This run uses the IHP SG13G2 PDK with a modified .lib file. The gates' delay, capacitance and power values were changed, so the results differ from those of the original IHP SG13G2. The other PDK files (.lef, .gds, wire RC) are unchanged.

<file path="config.mk">
export PLATFORM = ihp-sg13g2
export DESIGN_NAME = seg_serial_ctrl_flat
export DESIGN_NICKNAME = d
export VERILOG_FILES = /design/src/rtl/seg_serial_ctrl_pkg.sv /design/src/rtl/seg_serial_ctrl_if.sv /design/src/rtl/seg_serial_ctrl_hex7seg.sv /design/src/rtl/seg_serial_ctrl.sv /design/src/flat_wrapper.sv
export SDC_FILE = /design/constraint.sdc
export NUM_CORES = 1
export LEC_CHECK = 0
export BUFFER_PORTS_ARGS = -buffer_cell sg13g2_buf_1
export CORE_UTILIZATION = 53
export DETAILED_ROUTE_END_ITERATION = 8
export LIB_FILES = /design/modified/sg13g2_stdcell_typ_1p20V_25C.lib
export PLACE_DENSITY = 0.74
export SYNTH_ARGS = -nofsm -noshare
export SYNTH_HDL_FRONTEND = slang
export SYNTH_HIERARCHICAL = 1
export SYNTH_SLANG_ARGS = --single-unit
</file>
<file path="constraint.sdc">
create_clock -name clk -period 2.3 [get_ports clk]
set_input_delay 0.46 -clock clk [delete_from_list [all_inputs] [get_ports clk]]
set_output_delay 0.46 -clock clk [all_outputs]
set_load 0.02 [all_outputs]
</file>
<file path="src/rtl/seg_serial_ctrl_pkg.sv">
// Shared constants for the serial 7-segment chain sequencer: hex glyph codes,
// FSM encoding and the fixed frame length.
package seg_serial_ctrl_pkg;

  localparam int SEG_NBITS = 64;

  // Active-low {dp,g,f,e,d,c,b,a}; bit 7 is replaced by the decimal point.
  localparam logic [7:0] SEG7_0 = 8'hC0;
  localparam logic [7:0] SEG7_1 = 8'hF9;
  localparam logic [7:0] SEG7_2 = 8'hA4;
  localparam logic [7:0] SEG7_3 = 8'hB0;
  localparam logic [7:0] SEG7_4 = 8'h99;
  localparam logic [7:0] SEG7_5 = 8'h92;
  localparam logic [7:0] SEG7_6 = 8'h82;
  localparam logic [7:0] SEG7_7 = 8'hF8;
  localparam logic [7:0] SEG7_8 = 8'h80;
  localparam logic [7:0] SEG7_9 = 8'h90;
  localparam logic [7:0] SEG7_A = 8'h88;
  localparam logic [7:0] SEG7_B = 8'h83;
  localparam logic [7:0] SEG7_C = 8'hC6;
  localparam logic [7:0] SEG7_D = 8'hA1;
  localparam logic [7:0] SEG7_E = 8'h86;
  localparam logic [7:0] SEG7_F = 8'h8E;

  typedef enum logic [2:0] {
    ST_IDLE    = 3'd0,
    ST_LOAD    = 3'd1,
    ST_SHIFT_L = 3'd2,
    ST_SHIFT_H = 3'd3,
    ST_LATCH   = 3'd4,
    ST_DONE    = 3'd5
  } state_t;

  function automatic logic [7:0] seg_byte(input logic [6:0] seg, input logic dp, input logic blank);
    return blank ? 8'hFF : {~dp, seg};
  endfunction

endpackage

</file>
<file path="src/rtl/seg_serial_ctrl_if.sv">
// Request/status and chain-pin bundle between the display mux and the sequencer.
interface seg_serial_ctrl_if;
  logic        start;
  logic [31:0] data;
  logic [7:0]  point;
  logic [7:0]  les;
  logic        busy;
  logic        done;
  logic        SEGLED_CLK;
  logic        SEGLED_DO;
  logic        SEGLED_PEN;
  logic        SEGLED_CLR;

  modport master (
    output start, data, point, les,
    input  busy, done, SEGLED_CLK, SEGLED_DO, SEGLED_PEN, SEGLED_CLR
  );

  modport slave (
    input  start, data, point, les,
    output busy, done, SEGLED_CLK, SEGLED_DO, SEGLED_PEN, SEGLED_CLR
  );
endinterface

</file>
<file path="src/rtl/seg_serial_ctrl_hex7seg.sv">
// Combinational hex nibble to active-low 7-segment code {g,f,e,d,c,b,a}.
module hex7seg
  import seg_serial_ctrl_pkg::*;
(
  input  logic [3:0] i_nib,
  output logic [6:0] o_seg
);

  always_comb begin
    o_seg = 7'h7F;
    case (i_nib)
      4'h0: o_seg = SEG7_0[6:0];
      4'h1: o_seg = SEG7_1[6:0];
      4'h2: o_seg = SEG7_2[6:0];
      4'h3: o_seg = SEG7_3[6:0];
      4'h4: o_seg = SEG7_4[6:0];
      4'h5: o_seg = SEG7_5[6:0];
      4'h6: o_seg = SEG7_6[6:0];
      4'h7: o_seg = SEG7_7[6:0];
      4'h8: o_seg = SEG7_8[6:0];
      4'h9: o_seg = SEG7_9[6:0];
      4'hA: o_seg = SEG7_A[6:0];
      4'hB: o_seg = SEG7_B[6:0];
      4'hC: o_seg = SEG7_C[6:0];
      4'hD: o_seg = SEG7_D[6:0];
      4'hE: o_seg = SEG7_E[6:0];
      4'hF: o_seg = SEG7_F[6:0];
      default: o_seg = 7'h7F;
    endcase
  end

endmodule

</file>
<file path="src/rtl/seg_serial_ctrl.sv">
// Frame sequencer for the serial 7-segment chain: captures a display word, shifts
// 64 bits MSB-first with a generated shift clock, then latches the frame.
module seg_serial_ctrl
  import seg_serial_ctrl_pkg::*;
#(
  parameter int HALF  = 4,
  parameter int NBITS = SEG_NBITS
) (
  input  logic              clk,
  input  logic              RSTN,
  seg_serial_ctrl_if.slave  bus
);

  localparam int             PW       = $clog2(HALF + 1);
  localparam logic [PW-1:0]  PH_LAST  = PW'(HALF - 1);
  localparam logic [5:0]     BIT_LAST = 6'(NBITS - 1);

  state_t             r_state, w_state_nxt;
  logic [PW-1:0]      r_phase;
  logic [5:0]         r_bit;
  logic [NBITS-1:0]   r_shift;
  logic [NBITS-1:0]   w_frame;
  logic [6:0]         w_seg [8];
  logic               w_ph_end, w_last_bit, w_advance;
  logic               r_busy, r_done, r_clk, r_do, r_pen, r_clr;
  logic               w_busy_nxt, w_done_nxt, w_clk_nxt, w_do_nxt, w_pen_nxt;

  for (genvar gi = 0; gi < 8; gi++) begin : g_digit
    hex7seg u_hex (.i_nib(bus.data[4*gi +: 4]), .o_seg(w_seg[gi]));
    assign w_frame[8*gi +: 8] = seg_byte(w_seg[gi], bus.point[gi], bus.les[gi]);
  end

  assign w_ph_end   = (r_phase == PH_LAST);
  assign w_last_bit = (r_bit == BIT_LAST);
  assign w_advance  = (r_state == ST_SHIFT_H) && w_ph_end && !w_last_bit;

  always_ff @(posedge clk or negedge RSTN) begin
    if (!RSTN) begin
      r_state <= ST_IDLE;
      r_phase <= '0;
      r_bit   <= '0;
      r_busy  <= 1'b0;
      r_done  <= 1'b0;
      r_clk   <= 1'b0;
      r_do    <= 1'b0;
      r_pen   <= 1'b0;
      r_clr   <= 1'b0;
    end else begin
      r_state <= w_state_nxt;
      if (w_state_nxt != r_state)
        r_phase <= '0;
      else if (r_state inside {ST_SHIFT_L, ST_SHIFT_H, ST_LATCH})
        r_phase <= r_phase + PW'(1);
      if (r_state == ST_LOAD)
        r_bit <= '0;
      else if (w_advance)
        r_bit <= r_bit + 6'd1;
      r_busy <= w_busy_nxt;
      r_done <= w_done_nxt;
      r_clk  <= w_clk_nxt;
      r_do   <= w_do_nxt;
      r_pen  <= w_pen_nxt;
      r_clr  <= 1'b1;
    end
  end

  // Frame data is not reset: it is always reloaded at accept before use.
  always_ff @(posedge clk) begin
    if (r_state == ST_IDLE && bus.start)
      r_shift <= w_frame;
    else if (w_advance)
      r_shift <= {r_shift[NBITS-2:0], 1'b0};
  end

  always_comb begin
    w_state_nxt = r_state;
    case (r_state)
      ST_IDLE:    if (bus.start) w_state_nxt = ST_LOAD;
      ST_LOAD:    w_state_nxt = ST_SHIFT_L;
      ST_SHIFT_L: if (w_ph_end) w_state_nxt = ST_SHIFT_H;
      ST_SHIFT_H: if (w_ph_end) w_state_nxt = w_last_bit ? ST_LATCH : ST_SHIFT_L;
      ST_LATCH:   if (w_ph_end) w_state_nxt = ST_DONE;
      ST_DONE:    w_state_nxt = ST_IDLE;
      default:    w_state_nxt = ST_IDLE;
    endcase
  end

  // Outputs are registered copies of what the next state requires; DO only
  // moves on the edge that drops the shift clock.
  always_comb begin
    w_busy_nxt = w_state_nxt inside {ST_LOAD, ST_SHIFT_L, ST_SHIFT_H, ST_LATCH};
    w_done_nxt = (w_state_nxt == ST_DONE);
    w_clk_nxt  = (w_state_nxt == ST_SHIFT_H);
    w_pen_nxt  = !(w_state_nxt inside {ST_SHIFT_L, ST_SHIFT_H});
    w_do_nxt   = r_do;
    if (r_state == ST_LOAD)
      w_do_nxt = r_shift[NBITS-1];
    else if (w_advance)
      w_do_nxt = r_shift[NBITS-2];
  end

  assign bus.busy       = r_busy;
  assign bus.done       = r_done;
  assign bus.SEGLED_CLK = r_clk;
  assign bus.SEGLED_DO  = r_do;
  assign bus.SEGLED_PEN = r_pen;
  assign bus.SEGLED_CLR = r_clr;

endmodule
</file>
<file path="src/flat_wrapper.sv">
// flat-port wrapper written by rule: the top's interface ports become plain ports
module seg_serial_ctrl_flat import seg_serial_ctrl_pkg::*;
#(
  parameter int HALF  = 4,
  parameter int NBITS = SEG_NBITS
)
  (clk, RSTN, bus_start, bus_data, bus_point, bus_les, bus_busy, bus_done, bus_SEGLED_CLK, bus_SEGLED_DO, bus_SEGLED_PEN, bus_SEGLED_CLR);
  seg_serial_ctrl_if bus_i ();
  input  logic clk;
  input  logic RSTN;
  input wire logic [$bits(bus_i.start)-1:0] bus_start;
  input wire logic [$bits(bus_i.data)-1:0] bus_data;
  input wire logic [$bits(bus_i.point)-1:0] bus_point;
  input wire logic [$bits(bus_i.les)-1:0] bus_les;
  output wire logic [$bits(bus_i.busy)-1:0] bus_busy;
  output wire logic [$bits(bus_i.done)-1:0] bus_done;
  output wire logic [$bits(bus_i.SEGLED_CLK)-1:0] bus_SEGLED_CLK;
  output wire logic [$bits(bus_i.SEGLED_DO)-1:0] bus_SEGLED_DO;
  output wire logic [$bits(bus_i.SEGLED_PEN)-1:0] bus_SEGLED_PEN;
  output wire logic [$bits(bus_i.SEGLED_CLR)-1:0] bus_SEGLED_CLR;
  assign bus_i.start = bus_start;
  assign bus_i.data = bus_data;
  assign bus_i.point = bus_point;
  assign bus_i.les = bus_les;
  assign bus_busy = bus_i.busy;
  assign bus_done = bus_i.done;
  assign bus_SEGLED_CLK = bus_i.SEGLED_CLK;
  assign bus_SEGLED_DO = bus_i.SEGLED_DO;
  assign bus_SEGLED_PEN = bus_i.SEGLED_PEN;
  assign bus_SEGLED_CLR = bus_i.SEGLED_CLR;
  seg_serial_ctrl #(.HALF(HALF), .NBITS(NBITS)) u_core (.clk(clk), .RSTN(RSTN), .bus(bus_i));
endmodule
</file>
<file path="ihp-sg13g2_excerpts/config.mk">
# Excerpt of ihp-sg13g2/config.mk
# A value set with ?= is a default, which the design's own settings replace.
export DONT_USE_CELLS += \
sg13g2_lgcp_1 \
sg13g2_sighold \
sg13g2_slgcp_1 \
sg13g2_dfrbp_2
export IO_PLACER_V ?= Metal2
export IO_PLACER_H ?= Metal3
export CORE_MARGIN ?= 17.5
export PLACE_DENSITY ?= 0.65
export MIN_ROUTING_LAYER    ?= Metal2
export MAX_ROUTING_LAYER    ?= Metal5
</file>
<file path="ihp-sg13g2_excerpts/tech.lef">
# Excerpt of ihp-sg13g2/lef/sg13g2_tech.lef
LAYER Metal2
  TYPE ROUTING ;
  DIRECTION VERTICAL ;
  PITCH 0.48 ;
  WIDTH 0.20 ;
END Metal2
LAYER Metal3
  TYPE ROUTING ;
  DIRECTION HORIZONTAL ;
  PITCH 0.42 ;
  WIDTH 0.20 ;
END Metal3
LAYER Metal4
  TYPE ROUTING ;
  DIRECTION VERTICAL ;
  PITCH 0.48 ;
  WIDTH 0.20 ;
END Metal4
LAYER Metal5
  TYPE ROUTING ;
  DIRECTION HORIZONTAL ;
  PITCH 0.42 ;
  WIDTH 0.20 ;
END Metal5
# Excerpt of ihp-sg13g2/lef/sg13g2_stdcell.lef
SITE CoreSite
  CLASS CORE ;
  SIZE 0.48 BY 3.78 ;
END CoreSite
</file>
<file path="ihp-sg13g2_excerpts/setRC.tcl">
# Excerpt of ihp-sg13g2/setRC.tcl
# Resistance in kohm and capacitance in pF, per um of wire. Final timing uses extracted values instead.
set_layer_rc -layer Metal2 -resistance 2.53519E-03 -capacitance 1.69121E-04
set_layer_rc -layer Metal3 -resistance 1.54329E-03 -capacitance 1.82832E-04
set_layer_rc -layer Metal4 -resistance 6.31424E-04 -capacitance 1.66454E-04
set_layer_rc -layer Metal5 -resistance 6.84051E-04 -capacitance 8.57431E-05
set_wire_rc -signal -resistance 2.07259E-03 -capacitance 1.73072E-04
set_wire_rc -clock -resistance 2.48603E-03 -capacitance 1.44812E-04
</file>
<file path="ihp-sg13g2_excerpts/modified/cells.lib">
/* modified .lib: these are not the original PDK's values */
/* An excerpt, not the whole library; the values are the modified ones that the flow read. It holds,
   for a selection of cell families, the type with the most instances after synthesis of the first
   run. It also covers part of the worst setup path after layout of the first run. Some of that
   path's arcs have their delay table, with only the index points near the path's slews and loads.
   Of an arc's conditions, only those that set its delay on the path are kept. Further tables are
   examples, with their first few index points only. Other cells, attributes and tables are omitted.
   */
/* /design/modified/sg13g2_stdcell_typ_1p20V_25C.lib (modified) */
library (sg13g2_stdcell_typ_1p20V_25C) {
  delay_model : table_lookup;
  capacitive_load_unit (1,pf);
  leakage_power_unit : "1pW";
  time_unit : "1ns";
  voltage_unit : "1V";
  nom_voltage : 1.2;
  power_lut_template (POWER_7x7ds1) {
    variable_1 : input_transition_time;
    variable_2 : total_output_net_capacitance;
  }
  lu_table_template (TIMING_DELAY_7x7ds1) {
    variable_1 : input_net_transition;
    variable_2 : total_output_net_capacitance;
  }
  power_lut_template (passive_POWER_7x1ds1) {
    variable_1 : input_transition_time;
  }
  cell (sg13g2_a221oi_1) {
    area : 14.5152;
    cell_leakage_power : 276.248;
    pin (Y) {
      direction : "output";
      function : "!((A1*A2)+(B1*B2)+C1)";
      max_capacitance : 0.3;
      timing () {
        related_pin : "A2";
        timing_sense : negative_unate;
        timing_type : combinational;
        when : "(A1 * B1 * !B2 * !C1)";
        cell_rise (TIMING_DELAY_7x7ds1) {
          index_1 ("0.0186, 0.0966");
          index_2 ("0.001, 0.0234");
          values ( \
            "0.105573, 0.283268", \
            "0.13251, 0.311325" \
          );
        }
      }
      internal_power () {
        related_pin : "C1";
        rise_power (POWER_7x7ds1) {
          index_1 ("0.0186, 0.0966");
          index_2 ("0.001, 0.0234");
          values ( \
            "0.0034526, 0.00374208", \
            "0.00331986, 0.00352068" \
          );
        }
      }
    }
    pin (A1) {
      direction : "input";
      capacitance : 0.00234357;
    }
    pin (A2) {
      direction : "input";
      capacitance : 0.00237195;
    }
    pin (B1) {
      direction : "input";
      capacitance : 0.00231038;
    }
    pin (B2) {
      direction : "input";
      capacitance : 0.00238627;
    }
    pin (C1) {
      direction : "input";
      capacitance : 0.00225616;
    }
  }
  cell (sg13g2_and2_1) {
    area : 9.072;
    cell_leakage_power : 185.774;
    pin (X) {
      direction : "output";
      function : "(A*B)";
      max_capacitance : 0.3;
      timing () {
        related_pin : "A";
        timing_sense : positive_unate;
        timing_type : combinational;
        cell_rise (TIMING_DELAY_7x7ds1) {
          index_1 ("0.0186, 0.0966");
          index_2 ("0.001, 0.0234, 0.039");
          values ( \
            "0.0351377, 0.0715935, 0.0947561", \
            "0.0521982, 0.0891699, 0.112292" \
          );
        }
      }
    }
    pin (A) {
      direction : "input";
      capacitance : 0.00261884;
    }
    pin (B) {
      direction : "input";
      capacitance : 0.0026122;
    }
  }
  cell (sg13g2_buf_1) {
    area : 7.2576;
    pin (X) {
      direction : "output";
      function : "A";
      max_capacitance : 0.3;
      timing () {
        related_pin : "A";
        timing_sense : positive_unate;
        timing_type : combinational;
        cell_rise (TIMING_DELAY_7x7ds1) {
          index_1 ("0.0186, 0.0966, 0.174, 0.3294, 0.6408");
          index_2 ("0.001, 0.0234, 0.039");
          values ( \
            "0.0328026, 0.0761079, 0.104868", \
            "0.054763, 0.0984905, 0.127298", \
            "0.0685001, 0.112714, 0.141466", \
            "0.0877193, 0.133785, 0.162483", \
            "0.113557, 0.164345, 0.192797" \
          );
        }
      }
    }
    pin (A) {
      direction : "input";
      capacitance : 0.00178808;
    }
  }
  cell (sg13g2_buf_2) {
    area : 9.072;
    cell_leakage_power : 270.502;
    pin (X) {
      direction : "output";
      function : "A";
      max_capacitance : 0.6;
    }
    pin (A) {
      direction : "input";
      capacitance : 0.00206922;
    }
  }
  cell (sg13g2_dfrbpq_1) {
    area : 48.9888;
    cell_leakage_power : 862.772;
    pin (Q) {
      direction : "output";
      function : "IQ";
      max_capacitance : 0.3;
      timing () {
        related_pin : "CLK";
        timing_sense : non_unate;
        timing_type : rising_edge;
        cell_rise (TIMING_DELAY_7x7ds1) {
          index_1 ("0.0186, 0.0966");
          index_2 ("0.001, 0.0234, 0.039");
          values ( \
            "0.126613, 0.17946, 0.214546", \
            "0.157045, 0.210359, 0.245539" \
          );
        }
      }
    }
    pin (CLK) {
      direction : "input";
      capacitance : 0.00196647;
      internal_power () {
        rise_power (passive_POWER_7x1ds1) {
          index_1 ("0.0186, 0.0966");
          values ( \
            "0.0079537, 0.00767556" \
          );
        }
      }
    }
    pin (D) {
      direction : "input";
      capacitance : 0.00100793;
    }
    pin (RESET_B) {
      direction : "input";
      capacitance : 0.00361153;
    }
    ff (IQ,IQN) {
      clear : "RESET_B'";
      clocked_on : "CLK";
      next_state : "D";
    }
  }
  cell (sg13g2_inv_1) {
    area : 5.4432;
    cell_leakage_power : 105.845;
    pin (Y) {
      direction : "output";
      function : "!(A)";
      max_capacitance : 0.3;
      timing () {
        related_pin : "A";
        timing_sense : negative_unate;
        timing_type : combinational;
        cell_rise (TIMING_DELAY_7x7ds1) {
          index_1 ("0.0186, 0.0966, 0.174");
          index_2 ("0.001, 0.0234, 0.039");
          values ( \
            "0.0108993, 0.0449954, 0.0679126", \
            "0.0211117, 0.0675109, 0.0913413", \
            "0.0262134, 0.0853459, 0.111956" \
          );
        }
      }
    }
    pin (A) {
      direction : "input";
      capacitance : 0.00240866;
    }
  }
  cell (sg13g2_mux2_1) {
    area : 18.144;
    cell_leakage_power : 317.777;
    pin (X) {
      direction : "output";
      function : "(!S*A0)+(S*A1)";
      max_capacitance : 0.3;
      timing () {
        related_pin : "A0";
        timing_sense : positive_unate;
        timing_type : combinational;
        cell_rise (TIMING_DELAY_7x7ds1) {
          index_1 ("0.0186, 0.0966, 0.174");
          index_2 ("0.001, 0.0234");
          values ( \
            "0.0381036, 0.0721638", \
            "0.0552318, 0.0894524", \
            "0.0668874, 0.101539" \
          );
        }
      }
    }
    pin (A0) {
      direction : "input";
      capacitance : 0.00289177;
    }
    pin (A1) {
      direction : "input";
      capacitance : 0.00299999;
    }
    pin (S) {
      direction : "input";
      capacitance : 0.00525232;
    }
  }
  cell (sg13g2_nand2b_1) {
    area : 9.072;
    pin (Y) {
      direction : "output";
      function : "!(!A_N*B)";
      max_capacitance : 0.3;
      timing () {
        related_pin : "B";
        timing_sense : negative_unate;
        timing_type : combinational;
        cell_fall (TIMING_DELAY_7x7ds1) {
          index_1 ("0.0186, 0.0966");
          index_2 ("0.001, 0.0234");
          values ( \
            "0.0336913, 0.11793", \
            "0.0544405, 0.14949" \
          );
        }
      }
    }
    pin (A_N) {
      direction : "input";
      capacitance : 0.00230945;
    }
    pin (B) {
      direction : "input";
      capacitance : 0.00311613;
    }
  }
  cell (sg13g2_nand3_1) {
    area : 9.072;
    cell_leakage_power : 136.008;
    pin (Y) {
      direction : "output";
      function : "!(A*B*C)";
      max_capacitance : 0.3;
    }
    pin (A) {
      direction : "input";
      capacitance : 0.00296616;
    }
    pin (B) {
      direction : "input";
      capacitance : 0.00309977;
    }
    pin (C) {
      direction : "input";
      capacitance : 0.00306855;
    }
  }
  cell (sg13g2_nor2_1) {
    area : 7.2576;
    cell_leakage_power : 174.139;
    pin (Y) {
      direction : "output";
      function : "!(A+B)";
      max_capacitance : 0.3;
      timing () {
        related_pin : "B";
        timing_sense : negative_unate;
        timing_type : combinational;
        cell_fall (TIMING_DELAY_7x7ds1) {
          index_1 ("0.0186, 0.0966, 0.174");
          index_2 ("0.001, 0.0234, 0.039");
          values ( \
            "0.0162346, 0.054568, 0.0800761", \
            "0.0319654, 0.0886379, 0.116321", \
            "0.0403623, 0.114076, 0.146659" \
          );
        }
      }
      internal_power () {
        related_pin : "B";
        rise_power (POWER_7x7ds1) {
          index_1 ("0.0186, 0.0966");
          index_2 ("0.001, 0.0234, 0.039");
          values ( \
            "0.00178203, 0.00211535, 0.00211735", \
            "0.00171549, 0.00191327, 0.00194161" \
          );
        }
      }
    }
    pin (A) {
      direction : "input";
      capacitance : 0.0022501;
    }
    pin (B) {
      direction : "input";
      capacitance : 0.0021601;
    }
  }
  cell (sg13g2_nor3_1) {
    area : 9.072;
    pin (Y) {
      direction : "output";
      function : "!(A+B+C)";
      max_capacitance : 0.3;
      timing () {
        related_pin : "C";
        timing_sense : negative_unate;
        timing_type : combinational;
        cell_rise (TIMING_DELAY_7x7ds1) {
          index_1 ("0.0186, 0.0966");
          index_2 ("0.0234, 0.039");
          values ( \
            "0.189368, 0.290463", \
            "0.211137, 0.312628" \
          );
        }
      }
    }
    pin (A) {
      direction : "input";
      capacitance : 0.00222813;
    }
    pin (B) {
      direction : "input";
      capacitance : 0.00223647;
    }
    pin (C) {
      direction : "input";
      capacitance : 0.00214508;
    }
  }
  cell (sg13g2_o21ai_1) {
    area : 9.072;
    cell_leakage_power : 177.296;
    pin (Y) {
      direction : "output";
      function : "!((A1+A2)*B1)";
      max_capacitance : 0.3;
      timing () {
        related_pin : "A1";
        timing_sense : negative_unate;
        timing_type : combinational;
        cell_rise (TIMING_DELAY_7x7ds1) {
          index_1 ("0.0186, 0.0966");
          index_2 ("0.001, 0.0234");
          values ( \
            "0.0461206, 0.154303", \
            "0.0657903, 0.176662" \
          );
        }
      }
    }
    pin (A1) {
      direction : "input";
      capacitance : 0.00316926;
    }
    pin (A2) {
      direction : "input";
      capacitance : 0.00314016;
    }
    pin (B1) {
      direction : "input";
      capacitance : 0.00301705;
    }
  }
  cell (sg13g2_or2_1) {
    area : 9.072;
    cell_leakage_power : 132.129;
    pin (X) {
      direction : "output";
      function : "(A+B)";
      max_capacitance : 0.3;
      timing () {
        related_pin : "A";
        timing_sense : positive_unate;
        timing_type : combinational;
        cell_rise (TIMING_DELAY_7x7ds1) {
          index_1 ("0.0186, 0.0966");
          index_2 ("0.001, 0.0234, 0.039");
          values ( \
            "0.0434024, 0.0942026, 0.127646", \
            "0.0720184, 0.123222, 0.156706" \
          );
        }
      }
    }
    pin (A) {
      direction : "input";
      capacitance : 0.00214781;
    }
    pin (B) {
      direction : "input";
      capacitance : 0.00199849;
    }
  }
  cell (sg13g2_tiehi) {
    area : 7.2576;
    cell_leakage_power : 98.7124;
    pin (L_HI) {
      direction : "output";
      function : "1";
    }
  }
  cell (sg13g2_xor2_1) {
    area : 14.5152;
    cell_leakage_power : 201.451;
    pin (X) {
      direction : "output";
      function : "(A^B)";
      max_capacitance : 0.3;
      timing () {
        related_pin : "A";
        timing_sense : non_unate;
        timing_type : combinational;
        cell_rise (TIMING_DELAY_7x7ds1) {
          index_1 ("0.0186, 0.0966");
          index_2 ("0.001, 0.0234");
          values ( \
            "0.0540281, 0.175414", \
            "0.0803524, 0.205866" \
          );
        }
      }
    }
    pin (A) {
      direction : "input";
      capacitance : 0.00430895;
    }
    pin (B) {
      direction : "input";
      capacitance : 0.00385171;
    }
  }
}
</file>
Results with the modified .lib:
Word level (Yosys, flattened, before mapping) --
Memories as Yosys holds them, arrays and structs flattened. Cells that the tools add are included.
Word-level totals: bits in registers 82, bits in latches 0, memory bits (writable) 0, memory bits (read-only) 896, input port bits 51, output and inout port bits 6, logic and storage cells 74, memories 8
Memory list:
- (name not given) | depth 16, bits a word 7, read ports 1, clocked after Yosys merged registers in 0, write ports 0, line seg_serial_ctrl_hex7seg.sv:11 | case (i_nib)
- (name not given) | depth 16, bits a word 7, read ports 1, clocked after Yosys merged registers in 0, write ports 0, line seg_serial_ctrl_hex7seg.sv:11
- (name not given) | depth 16, bits a word 7, read ports 1, clocked after Yosys merged registers in 0, write ports 0, line seg_serial_ctrl_hex7seg.sv:11
- (name not given) | depth 16, bits a word 7, read ports 1, clocked after Yosys merged registers in 0, write ports 0, line seg_serial_ctrl_hex7seg.sv:11
- (name not given) | depth 16, bits a word 7, read ports 1, clocked after Yosys merged registers in 0, write ports 0, line seg_serial_ctrl_hex7seg.sv:11
- (name not given) | depth 16, bits a word 7, read ports 1, clocked after Yosys merged registers in 0, write ports 0, line seg_serial_ctrl_hex7seg.sv:11
- +2 memories
Cells by class: $add $sub $neg 2, multiply operators 0, div/mod/pow operators 0, order comparisons 0, equality and inequality tests 12, shift-type cells 0, multiplexer cells 22, bitwise logic cells 8, reductions and logical operators 12
Operators by type and width (number):
- 64-bit two-way mux | 2
- 8-bit two-way mux | 8
- 3-bit two-way mux | 7
- 3-bit by 2-bit equality test with 1-bit output, second input constant | 5
- 3-bit one-hot mux with 5 select lines | 1
- 6-bit two-way mux | 2
- 3-bit equality test, second input constant | 3
- 1-bit NOT | 8
- 2-bit nonzero test | 4
- 6-bit by 1-bit adder with 6-bit output, second input constant | 1
- 3-bit by 1-bit equality test with 1-bit output, second input constant | 2
- 6-bit equality test, second input constant | 1
- 4-bit nonzero test | 1
- 3-bit by 1-bit adder with 3-bit output, second input constant | 1
- 1-bit logical AND | 3
- 3-bit logical NOT | 1
- 3-bit != test | 1
- 3-bit nonzero test | 1
- 1-bit logical NOT | 2
- 1-bit two-way mux | 2

Logic depth before layout (Yosys ltp) --
Gate-level depths: netlist of the first run.
depth in word-level cells 7, mapped depth 9, mapped depth without buffers 5

By module --
Netlist of the first run, hierarchy kept.
By module, submodules not included:
- seg_serial_ctrl | instances 1, cells an instance 464, area each 7986.8 um2, sequential area each 4017.1 um2
- hex7seg (u_core.g_digit[0].u_hex ...) | instances 7, cells an instance 38, area each 420.9 um2, sequential area each 0.0 um2
- hex7seg (u_core.g_digit[1].u_hex) | instances 1, cells an instance 35, area each 408.2 um2, sequential area each 0.0 um2

Least setup slack after synthesis of the first run --
Ideal clock, no wire load.
path type input -> register, start point input bus_start, end point register u_core.r_shift[15], library setup time 0.108 ns, data arrival time 0.831 ns, data required time 2.192 ns, setup slack 1.361 ns, stages on the path 6, buffers on the path 2, cells stage by stage nand2b_1 > nor3_1 > buf_2 > buf_1 > nor2_1 > a221oi_1
Between the ends: longest elaborated chain between the ends 2, elaborated cells between the ends (all ways) 3, classes of those cells mux (1); reduce/logical (2)
Ends and longest elaborated chain:
- start, declared | line flat_wrapper.sv:11 | input wire logic [$bits(bus_i.start)-1:0] bus_start;
- 1-bit logical AND * | line seg_serial_ctrl.sv:69 | if (r_state == ST_IDLE && bus.start)
- 64-bit two-way mux / 2-bit nonzero test (equally long branches)
- end signal, assigned | line seg_serial_ctrl.sv:70 | r_shift <= w_frame;
- end signal, assigned | line seg_serial_ctrl.sv:72 | r_shift <= {r_shift[NBITS-2:0], 1'b0};
- end, declared | line seg_serial_ctrl.sv:21 | logic [NBITS-1:0] r_shift;
Mark *: on every way between the ends. The rest lies on a longest branch, timed or not. A chain may end at the register's enable or synchronous reset.

Worst setup path after layout of the first run --
start point input bus_start, end point register u_core.r_shift[7]
Same word-level chain as after synthesis.

The excerpt's cells in the synthesized netlist of the first run --
Cells by type:
- nor2_1 | number 92, area 667.7 um2
- dfrbpq_1 | number 82, area 4017.1 um2
- a221oi_1 | number 69, area 1001.5 um2
- inv_1 | number 69, area 375.6 um2
- nand3_1 | number 47, area 426.4 um2
- o21ai_1 | number 41, area 372.0 um2
- buf_2 | number 22, area 199.6 um2
- nand2b_1 | number 18, area 163.3 um2
- buf_1 | number 16, area 116.1 um2
- and2_1 | number 10, area 90.7 um2
- or2_1 | number 8, area 72.6 um2
- mux2_1 | number 5, area 90.7 um2
- nor3_1 | number 5, area 45.4 um2
- xor2_1 | number 1, area 14.5 um2
- tiehi | number 1, area 7.3 um2
- types not in the excerpt (20) | number 279, area 3680.6 um2
- total | number 765, area 11341.0 um2

Slew, load and delay along the final worst setup path of the first run --
Loads are pin plus wire capacitance. Wire resistance can move a delay away from a plain table lookup.
Launch: path type input -> register, input arrival 0.4600 ns
Arc by arc:
- buf_1 | timing arc A -> X, transitions rise -> rise, input wire delay 0.0001 ns, input slew 0.0001 ns, load capacitance 0.0125 pF, arc delay 0.0496 ns
- nand2b_1 | timing arc B -> Y, transitions rise -> fall, input wire delay 0.0001 ns, input slew 0.0385 ns, load capacitance 0.0068 pF, arc delay 0.0614 ns
- nor3_1 | timing arc C -> Y, transitions fall -> rise, input wire delay 0.0000 ns, input slew 0.0475 ns, load capacitance 0.0333 pF, arc delay 0.2611 ns
- buf_1 | timing arc A -> X, transitions rise -> rise, input wire delay 0.0006 ns, input slew 0.3231 ns, load capacitance 0.0221 pF, arc delay 0.1300 ns
- buf_1 | timing arc A -> X, transitions rise -> rise, input wire delay 0.0003 ns, input slew 0.0664 ns, load capacitance 0.0210 pF, arc delay 0.0849 ns
- buf_1 | timing arc A -> X, transitions rise -> rise, input wire delay 0.0004 ns, input slew 0.0614 ns, load capacitance 0.0242 pF, arc delay 0.0897 ns
- buf_1 | timing arc A -> X, transitions rise -> rise, input wire delay 0.0002 ns, input slew 0.0693 ns, load capacitance 0.0252 pF, arc delay 0.0939 ns
- nor2_1 | timing arc B -> Y, transitions rise -> fall, input wire delay 0.0002 ns, input slew 0.0720 ns, load capacitance 0.0048 pF, arc delay 0.0355 ns
- a221oi_1 | timing arc A2 -> Y, transitions fall -> rise, input wire delay 0.0000 ns, input slew 0.0232 ns, load capacitance 0.0021 pF, arc delay 0.1156 ns
At the end point: data arrival time 1.3838 ns, data required time 2.3520 ns, setup slack 0.9682 ns

Results with the modified .lib:
==> run metrics, run 1 <==
Lkg Pwr between 1000 and 1500 nW; Max-Cap Viols 0; pins over their fanout limit 1; crit-path cells buf_1 > nand2b_1 > nor3_1 > buf_1 > buf_1 > buf_1 > buf_1 > nor2_1 > a221oi_1; die height ~180 um; dpl hpwl ~15,000 um; Distinct cells, synth 35; sw power about 0.0010 W; wire length on Metal4 788 um; Pint approximately 0.0029 W; fin crit share between 50 and 60%; Port-buffer cells 56; CORE AREA ~21,000 um^2; wirelength, routed around 20,000 um; fin crit period roughly 1300 ps; Root Driver buf_8; RSZ-0062 raised after global routing false; Comb pwr share 20.7%; Cells on Worst Hold Path 2; Metal2 Wirelength between 10,000 and 15,000 um; Sequential Power Share a little over half; initial antenna violation count 0; max_slew headroom between 80% and 90%; Worst path top cell family by delay buffers and inverters; Data arrival, critical path ~1400 ps; total number of vias between 5k and 6k; CTS resizes 0; router iterations before antenna repair 5; post-synthesis cell count 765; post-route setup TNS 0 ps; H-tree levels 4; synth-to-layout area growth 7.52%; worst r2r path cells 8; switch share about a quarter; pwr/cell area approximately 320 nW/um^2; worst reg2reg setup slack between 1000 and 1500 ps; CP Launch Type primary input; Peak Freq between 0.7 and 0.8 GHz; largest net degree at the start of global routing 17; I/O pins 57; Initial Utilization a little over half; DIE AREA between 30,000 and 40,000 um^2; leading area contributor after synthesis dfrbpq_1; Syn Std Cell Area 11,300 um^2; part of the power in the clock network 26.5%; initial DRC count 585; Inserted Clock Buffers 17; clk_skew roughly 3.2 ps; CP endpoint kind flip-flop; worst-skew pair later-pin latency around 160 ps; post-route ant nets 0; Max Slew Vio Count 0; HP Start u_core/r_shift[63]; Final GP Congestion roughly 0.50; worst-path maximum fanout 8; ANT cells 0; clock buffer depth 2; YS warnings 12; final hold slack 222 ps; synthesized area per cell roughly 15 um^2; reg2reg end u_core/r_shift[7]; share of cells above drive strength 1 between 6 and 7%; Synth Register Bits 82; worst r2r src u_core/r_state[0]; critical path buffer and inverter count 5; crit path kind in2reg; Worst EP required ~2400 ps; Sink Count 82; DR WL Metal3 between 8000 and 9000 um; postcts setup bufs 0; Via density roughly 6.3; Wirelength per Cell about 21 um; outcome complete, but fails checks; vias in the first global route roughly 5.7k; sequential area share after synthesis approximately 35%; WHS Endpoint u_core/bus.SEGLED_DO; final hold vios 0; Hold Path Class reg2reg; DRC viols 0; # hold bufs at CTS 0; peak supply drop ~3.2 mV; Setup-failing EPs final 0; grt ovf 0; Yosys top cell area share 35.4%; CTS tree built; Clock transition at path regs ~20 ps; total track usage 8.20%; die width between 150 and 200 um; row cnt 38; cell mode on critical path buf_1; Area contributors post-synth dfrbpq_1 35%, a221oi_1 8.8%, nor4_1 6.9%, nor2_1 5.9%, buf_16 5.6%; tap cells 0; Worst-Margin Slew between 300 and 400 ps; Worst path max stage delay between 200 and 300 ps; slowest stage cell, crit path nor3_1; Nets just under 1k; first-pass GRT wire length between 30,000 and 40,000 um; Most used DFF post-synth dfrbpq_1; failing checks max-fanout violations
[synth_stat cells, types with 10 or more instances]
library cell  instances
nor2b_1              28
nand2_1              40
buf_8                21
a21oi_1              31
dfrbpq_1             82
buf_1                16
buf_2                22
a221oi_1             69
buf_16               14
nor2_1               92
nor4_1               72
o21ai_1              41
and2_1               10
nand2b_1             18
inv_1                69
a22oi_1              21
nand3_1              47
nor2b_2              15
[worst max path at each step]
stage	start	endpoint	slack, ps	cells past startpoint
3_5_place_dp	bus_start	u_core/r_shift[7]	820	9
5_1_grt	bus_start	u_core/r_shift[52]	840	9
2_1_floorplan	bus_start	u_core/r_shift[15]	1360	6
4_1_cts	bus_start	u_core/r_shift[7]	980	9
3_3_place_gp	bus_start	u_core/r_shift[7]	860	9
6_report	bus_start	u_core/r_shift[7]	970	9
[sequential cells by signal, summed over array words and instances, names as in the netlist]
register / cells
u_core/bus.SEGLED_DO: 1
u_core/bus.SEGLED_PEN: 1
u_core/r_shift: 64
u_core/bus.busy: 1
u_core/bus.SEGLED_CLK: 1
u_core/r_bit: 6
u_core/r_state: 3
u_core/bus.done: 1
u_core/r_phase: 3
u_core/bus.SEGLED_CLR: 1
[cell usage in the layout, fill, tap and decap left out]
cell      instances
buf_1           144
nor2_1           92
dfrbpq_1         82
nor4_1           72
inv_1            69
a221oi_1         69
tiehi            65
nand3_1          47
o21ai_1          41
nand2_1          40
a21oi_1          31
nor2b_1          28
a22oi_1          21
nand2b_1         18
buf_16           16
nor2b_2          15
buf_2            14
and2_1           10
or2_1             8
nor3_2            8
nor2_2            7
mux2_1            5
nor3_1            5
a21o_1            4
nand3b_1          3
nand2b_2          2
nand4_1           2
buf_8             1
xor2_1            1
nand2_2           1
or3_1             1
and4_1            1
and3_1            1
mux4_1            1
[layout make-up]
cell class	count	area, um^2
Timing Repair Buffer	144	1050
Clock buffer	31	876
Inverter	69	376
Multi-Input combinational cell	534	5410
Tie cell	65	472
Fill cell	1136	8770
Sequential cell	82	4020
[cell families after synthesis]
logic type	share of synthesized area (%)
other cells	0.0640
flops	35.4
buf+inv	16.8
xor+xnor	0.128
compound gates	17.0
simple gates	29.4
mux	1.14
[per-layer routing]
layer / global-route usage (%) / part of all wire [%] / vias up
Metal5: 0 / 0.025 / -
Metal4: 0.0273 / 4.0 / 2
Metal3: 12.1 / 42 / 186
Metal2: 21.8 / 54 / 2634
Metal1: - / - / 3036
[power by group through the flow]
stage	clock network [W]	logic (W)	registers, W
6_report	0.00103	0.000803	0.00205
5_1_grt	0.00111	0.000924	0.00209
4_1_cts	0.00105	0.000800	0.00205
3_5_place_dp	0	0.000791	0.00205
3_3_place_gp	0	0.000741	0.00204
2_1_floorplan	0	0.000732	0.00198
[tightest hold or removal path: stages (launching register included)]
cell and delay, ps:
dfrbpq_1 140, inv_1 20, a22oi_1 40
[through the flow]
stage | util [%] | total power, W | setup WS [ps] | area, um^2 | std cells
after floorplan | - | 0.00271 | 1360 | 11800 | 829
after global placement | 54.0 | 0.00278 | 861 | 11300 | 894
after detailed placement | 54.0 | 0.00284 | 820 | 11300 | 894
after CTS | 58.2 | 0.00390 | 979 | 12200 | 925
after global routing | 58.2 | 0.00413 | 840 | 12200 | 925
final | 58.2 | 0.00388 | 968 | 12200 | 925
(Power assumes the default switching activity.)
==> run 2: changes to the inputs <==
clock period = 1.4 ns   (was 2.3 ns; I/O delays follow)
Results with the modified .lib:
==> run metrics, run 2 (same netlist as run 1, synthesis figures left out) <==
outcome complete, but fails checks; failing checks max-fanout violations; router iterations before antenna repair 5 (unchanged); Initial Utilization 54.1% (unchanged); max FFs per register 64 (unchanged); Peak Freq 0.919 GHz; fin crit period 1090 ps; first-pass GRT wire length 33,100 um (about the same); worst-path maximum fanout 8 (unchanged); clk_skew 4.05 ps (+0.896 ps); fin crit share between 70% and 80%; Critical Path Source u_core/r_bit[0]; wirelength, routed 20,000 um (+0.84%); worst r2r src u_core/r_bit[0]; H-tree levels 4 (unchanged); Lkg Pwr 1020 nW (-1.5%); initial DRC count 602 (+2.9%); worst-skew pair later-pin latency 160 ps (about the same); ANT cells 0 (unchanged); dpl hpwl 15,500 um (+0.80%); Sequential Power Share 52.8% (about the same); sw power 0.00166 W (+63%); total number of vias 5,964 (+1.8%); postcts setup bufs 0 (unchanged); Largest Register u_core/r_shift; Inserted Clock Buffers 17 (unchanged); switch share 26.1% (-0.13 points); slowest stage cell, crit path nor2_1; Final Core Density 58.4% (+0.25 points); Wirelength per Cell 21.5 um (about the same); clock buffer depth 2 (unchanged); crit path kind reg2reg; Worst EP required 1440 ps (-910 ps); tap cells 0 (unchanged); largest net degree at the start of global routing 17 (unchanged); Port-buffer cells 56 (unchanged); wire length on Metal4 1180 um (+49%); largest registers u_core/r_shift: 64 flops, u_core/r_bit: 6 flops; Setup-failing EPs final 0 (unchanged); Max-Cap Viols 0 (unchanged); Root Driver buf_8; post-route ant nets 0 (unchanged); initial antenna violation count 0 (unchanged); vias in the first global route 5,701 (+0.14%); post-route setup TNS 0 ps (unchanged); Worst path max stage delay 220 ps (-40 ps); Data arrival, critical path 1130 ps (-250 ps); DRC viols 0 (unchanged); CTS resizes 0 (unchanged); HP Start u_core/r_shift[63]; final hold vios 0 (unchanged); peak supply drop 4.20 mV (+32%); die height 181 um (unchanged); synth-to-layout area growth 7.98%; CTS tree built; die width 181 um (unchanged); part of the power in the clock network 26.4% (about the same); Worst-Margin Slew 233 ps (-90.2 ps); RSZ-0062 raised after global routing false; # hold bufs at CTS 0 (unchanged); share of cells above drive strength 1 6.97% (+0.055 points); CP endpoint kind flip-flop; CP Launch Type flip-flop; DR WL Metal3 8500 um (+1.4%); Via density 6.40 (+1.0%); Clock transition at path regs 20 ps (about the same); most frequent cells in the layout 150 x buf_1, 92 x nor2_1, 82 x dfrbpq_1, 72 x nor4_1; crit-path cells nand4_1 > nor2_1 > buf_1 > buf_1 > nor4_1 > a221oi_1; leading cell type in the layout, fill and taps excluded buf_1; I/O pins 57 (unchanged); cell mode on critical path buf_1; Nets 971 (+0.73%); total track usage 8.26% (+0.059 points); CORE AREA 21,000 um^2 (unchanged); Sink Count 82 (unchanged); max_slew headroom 90.7% (+3.6 points); row cnt 38 (unchanged); Final GP Congestion 0.498 (-0.64%); DIE AREA 32,900 um^2 (unchanged); Metal2 Wirelength 10,300 um (-3.3%); Comb pwr share 20.8% (about the same); Pwr Total 0.00637 W (+64%); Pint 0.00471 W (+64%); pwr/cell area 520 nW/um^2 (+63%); grt ovf 0 (unchanged); Max Slew Vio Count 0 (unchanged); pins over their fanout limit 1 (unchanged); Hold Path Class reg2reg
run 2: per-layer routing:
metal / vias to the layer above / part of all wire (%) / track usage, %
Metal4: 2 / 5.9 / 0.178
Metal3: 244 / 42 / 11.9
Metal1: 3059 / - / -
Metal2: 2659 / 52 / 22.2
Metal5: - / 0.090 / 0
run 2: final cells by class:
type / instances / area (um^2)
multi-input cells: 534 / 5410
flip-flops and latches: 82 / 4020
fillers: 1155 / 8710
inverters: 69 / 376
repair buffers: 151 / 1100
tie cells: 65 / 472
clock buffers: 31 / 876
run 2: worst paths after layout:
kind                       depth (start not counted)               endpoint  slack (ps)
hold reg to reg                                    2   u_core/bus.SEGLED_DO         220
setup reg to reg                                   6      u_core/r_shift[7]         310
hold / removal                                     2   u_core/bus.SEGLED_DO         220
max in group asynchronous                          2        u_core/r_bit[3]         950
setup / recovery                                   6      u_core/r_shift[7]         310
min in group asynchronous                          1  u_core/bus.SEGLED_CLK         300
run 2: power groups by stage:
stage / combinational [W] / sequential (W) / clock, W
2_1_floorplan: 0.00120 / 0.00325 / 0
3_3_place_gp: 0.00123 / 0.00334 / 0
3_5_place_dp: 0.00131 / 0.00336 / 0
4_1_cts: 0.00132 / 0.00336 / 0.00172
5_1_grt: 0.00153 / 0.00343 / 0.00180
6_report: 0.00133 / 0.00336 / 0.00168
run 2: per-stage QoR:
| stage | worst slack [ps] | hold WS (ps) | area (um^2) | cells |
|---|---|---|---|---|
| after global placement | 338 | 220 | 11400 | 901 |
| after detailed placement | 305 | 225 | 11400 | 901 |
| after global routing | 137 | 221 | 12200 | 932 |
| after CTS | 319 | 217 | 12200 | 932 |
| final | 311 | 225 | 12200 | 932 |
| after floorplan | 636 | 208 | 11800 | 829 |
run 2: critical path, delay by kind of cell (launching register included):
kind	cells	cell delay (ps)
buffers and inverters	2	250
AOI/OAI and AO/OA	1	100
and+or+nand+nor	3	430
DFF	1	180
==> run 3: changes to the inputs <==
PLACE_DENSITY = 0.77   (was 0.74)
clock period = 1 ns   (was 1.4 ns; I/O delays follow)
Results with the modified .lib:
==> run metrics, run 3 (same netlist as run 1, synthesis figures left out) <==
outcome complete, but fails checks; failing checks max-fanout violations; slowest stage cell, crit path dfrbpq_1; H-tree levels 4 (unchanged); final hold vios 0 (unchanged); CP endpoint kind flip-flop; Hold Path Class in2reg; row cnt 38 (unchanged); Worst EP required 1040 ps (-400 ps); pwr/cell area 720 nW/um^2 (+38%); Setup-failing EPs final 0 (unchanged); critical path buffer and inverter count 3 (+1); ANT cells 0 (unchanged); worst reg2reg setup slack 80 ps (-230 ps); Initial Utilization 54.1% (unchanged); total track usage 7.94% (-0.32 points); grt ovf 0 (unchanged); vias in the first global route 5,769 (+1.2%); Peak Freq 1.09 GHz (+19%); die height 181 um (unchanged); synth-to-layout area growth 9.65%; # hold bufs at CTS 0 (unchanged); pins over their fanout limit 1 (unchanged); dpl hpwl 14,900 um (-3.6%); final hold slack 153 ps (-71.6 ps); CP Launch Type flip-flop; CORE AREA 21,000 um^2 (unchanged); worst-path maximum fanout 8 (unchanged); Worst path max stage delay 170 ps (-50 ps); DRC viols 0 (unchanged); HP Start bus_point[1]; crit path kind reg2reg; peak supply drop 27.8 mV (+560%); Root Driver buf_8; Sink Count 82 (unchanged); max_slew headroom 92.1% (+1.4 points); initial DRC count 337 (-44%); Max Slew Vio Count 0 (unchanged); first-pass GRT wire length 32,300 um (-2.3%); tap cells 0 (unchanged); fill cell count 1,190 (+3.0%); CTS tree built; post-route ant nets 0 (unchanged); wirelength, routed 19,600 um (-2.2%); Worst path top cell family by delay simple AND/OR/NAND/NOR gates; Port-buffer cells 56 (unchanged); Largest Register u_core/r_shift; worst r2r src u_core/r_bit[1]; crit-path cells nand4_1 > nor2_1 > buf_1 > buf_1 > buf_1 > nor4_1 > a221oi_1; share of cells above drive strength 1 7.97% (+0.99 points); Final GP Congestion 0.476 (-4.4%); Wirelength per Cell 20.5 um (-4.4%); Data arrival, critical path 950 ps (-180 ps); Worst-Margin Slew 197 ps (-36.0 ps); DIE AREA 32,900 um^2 (unchanged); largest net degree at the start of global routing 17 (unchanged); Final Core Density 59.3% (+0.90 points); Seq. cell area 4020 um^2 (about the same); Inserted Clock Buffers 17 (unchanged); Via density 6.15 (-4.0%); Cells on Worst Hold Path 2 (unchanged); Clock transition at path regs 20 ps (about the same); fin crit share 91.5% (+14 points); multi-input logic area 5420 um^2 (+0.20%); critical path depth in cells 7 (+1); Nets 993 (+2.3%); leading cell type in the layout, fill and taps excluded buf_1; post-route setup TNS 0 ps (unchanged); Lkg Pwr 994 nW (-2.7%); initial antenna violation count 0 (unchanged); max FFs per register 64 (unchanged); Max-Cap Viols 0 (unchanged); total number of vias 5,863 (-1.7%); clk_skew 4.88 ps (+0.827 ps); router iterations before antenna repair 5 (unchanged); worst r2r path cells 7 (+1); fin crit period 915 ps (-173 ps); most frequent cells in the layout 163 x buf_1, 92 x nor2_1, 81 x dfrbpq_1, 71 x nor4_1; worst-skew pair later-pin latency 160 ps (about the same); die width 181 um (unchanged); cell mode on critical path buf_1; reg2reg end u_core/r_shift[12]; I/O pins 57 (unchanged); WHS Endpoint u_core/r_shift[15]; RSZ-0062 raised after global routing false; largest registers u_core/r_shift: 64 flops, u_core/r_bit: 6 flops; clock buffer depth 2 (unchanged)
[run 3: changes by cell type in the layout (fill, tap and decap cells not counted)]
cell      delta
dfrbpq_2     +1
buf_2        +9
nor4_2       +1
dfrbpq_1     -1
buf_1       +13
nor4_1       -1
[run 3: layout make-up]
| cell class | instances | area share (%) |
|---|---|---|
| Tie cell | 65 | 3.79 |
| Clock buffer | 31 | 7.05 |
| Timing Repair Buffer | 173 | 10.2 |
| Multi-Input combinational cell | 534 | 43.6 |
| Sequential cell | 82 | 32.3 |
| Inverter | 69 | 3.02 |
[run 3: how the worst max path moves through the flow]
| stage | endpoint | slack, ps | start |
|---|---|---|---|
| finish | u_core/r_shift[12] | 80 | u_core/r_bit[1] |
| detailed placement | u_core/r_shift[12] | 70 | bus_start |
| floorplan | u_core/r_shift[1] | 240 | u_core/r_phase[0] |
| global placement | u_core/r_shift[48] | 110 | bus_start |
| global route | u_core/r_shift[51] | 4 | u_core/r_bit[0] |
| CTS | u_core/r_shift[24] | 40 | u_core/r_state[0] |
[run 3: what timing repair did]
item                       4_1_cts  5_1_grt
setup endpoints to repair        0        8
gates resized for setup          0        2
setup buffers                    0        3
hold endpoints to repair         0        0
[run 3: worst reg2reg max path, stage by stage, from the launching register on]
cell      delay (ps)
dfrbpq_1         170
nand4_1          160
nor2_1            80
buf_1             60
buf_1             90
buf_1            110
nor4_1            50
a221oi_1          90
[run 3: stage by stage]
stage                     std cells  area [um^2]  total power (W)  setup WS (ps)
after floorplan                 829        11800          0.00624            236
after global placement          920        11500          0.00646            113
after detailed placement        920        11500          0.00654           68.8
after CTS                       951        12400          0.00897           43.5
after global routing            954        12400          0.00950           3.88
final                           954        12400          0.00895           84.9
[run 3: report_power, final]
part / total [W] / internal, W / switching [W]
clock: 0.00235 / 0.00148 / 0.000868
combinational: 0.00189 / 0.000842 / 0.00105
sequential: 0.00471 / 0.00430 / 0.000412
total: 0.00895 / 0.00662 / 0.00233
[run 3: routing by layer]
layer / global-route usage [%] / share of wire, % / vias to the layer above / wire length [um]
Metal4: 0.123 / 2.5 / 0 / 493
Metal3: 13.0 / 45 / 125 / 8920
Metal2: 19.3 / 52 / 2640 / 10200
Metal1: - / - / 3098 / -
Metal5: 0 / 0 / - / 0
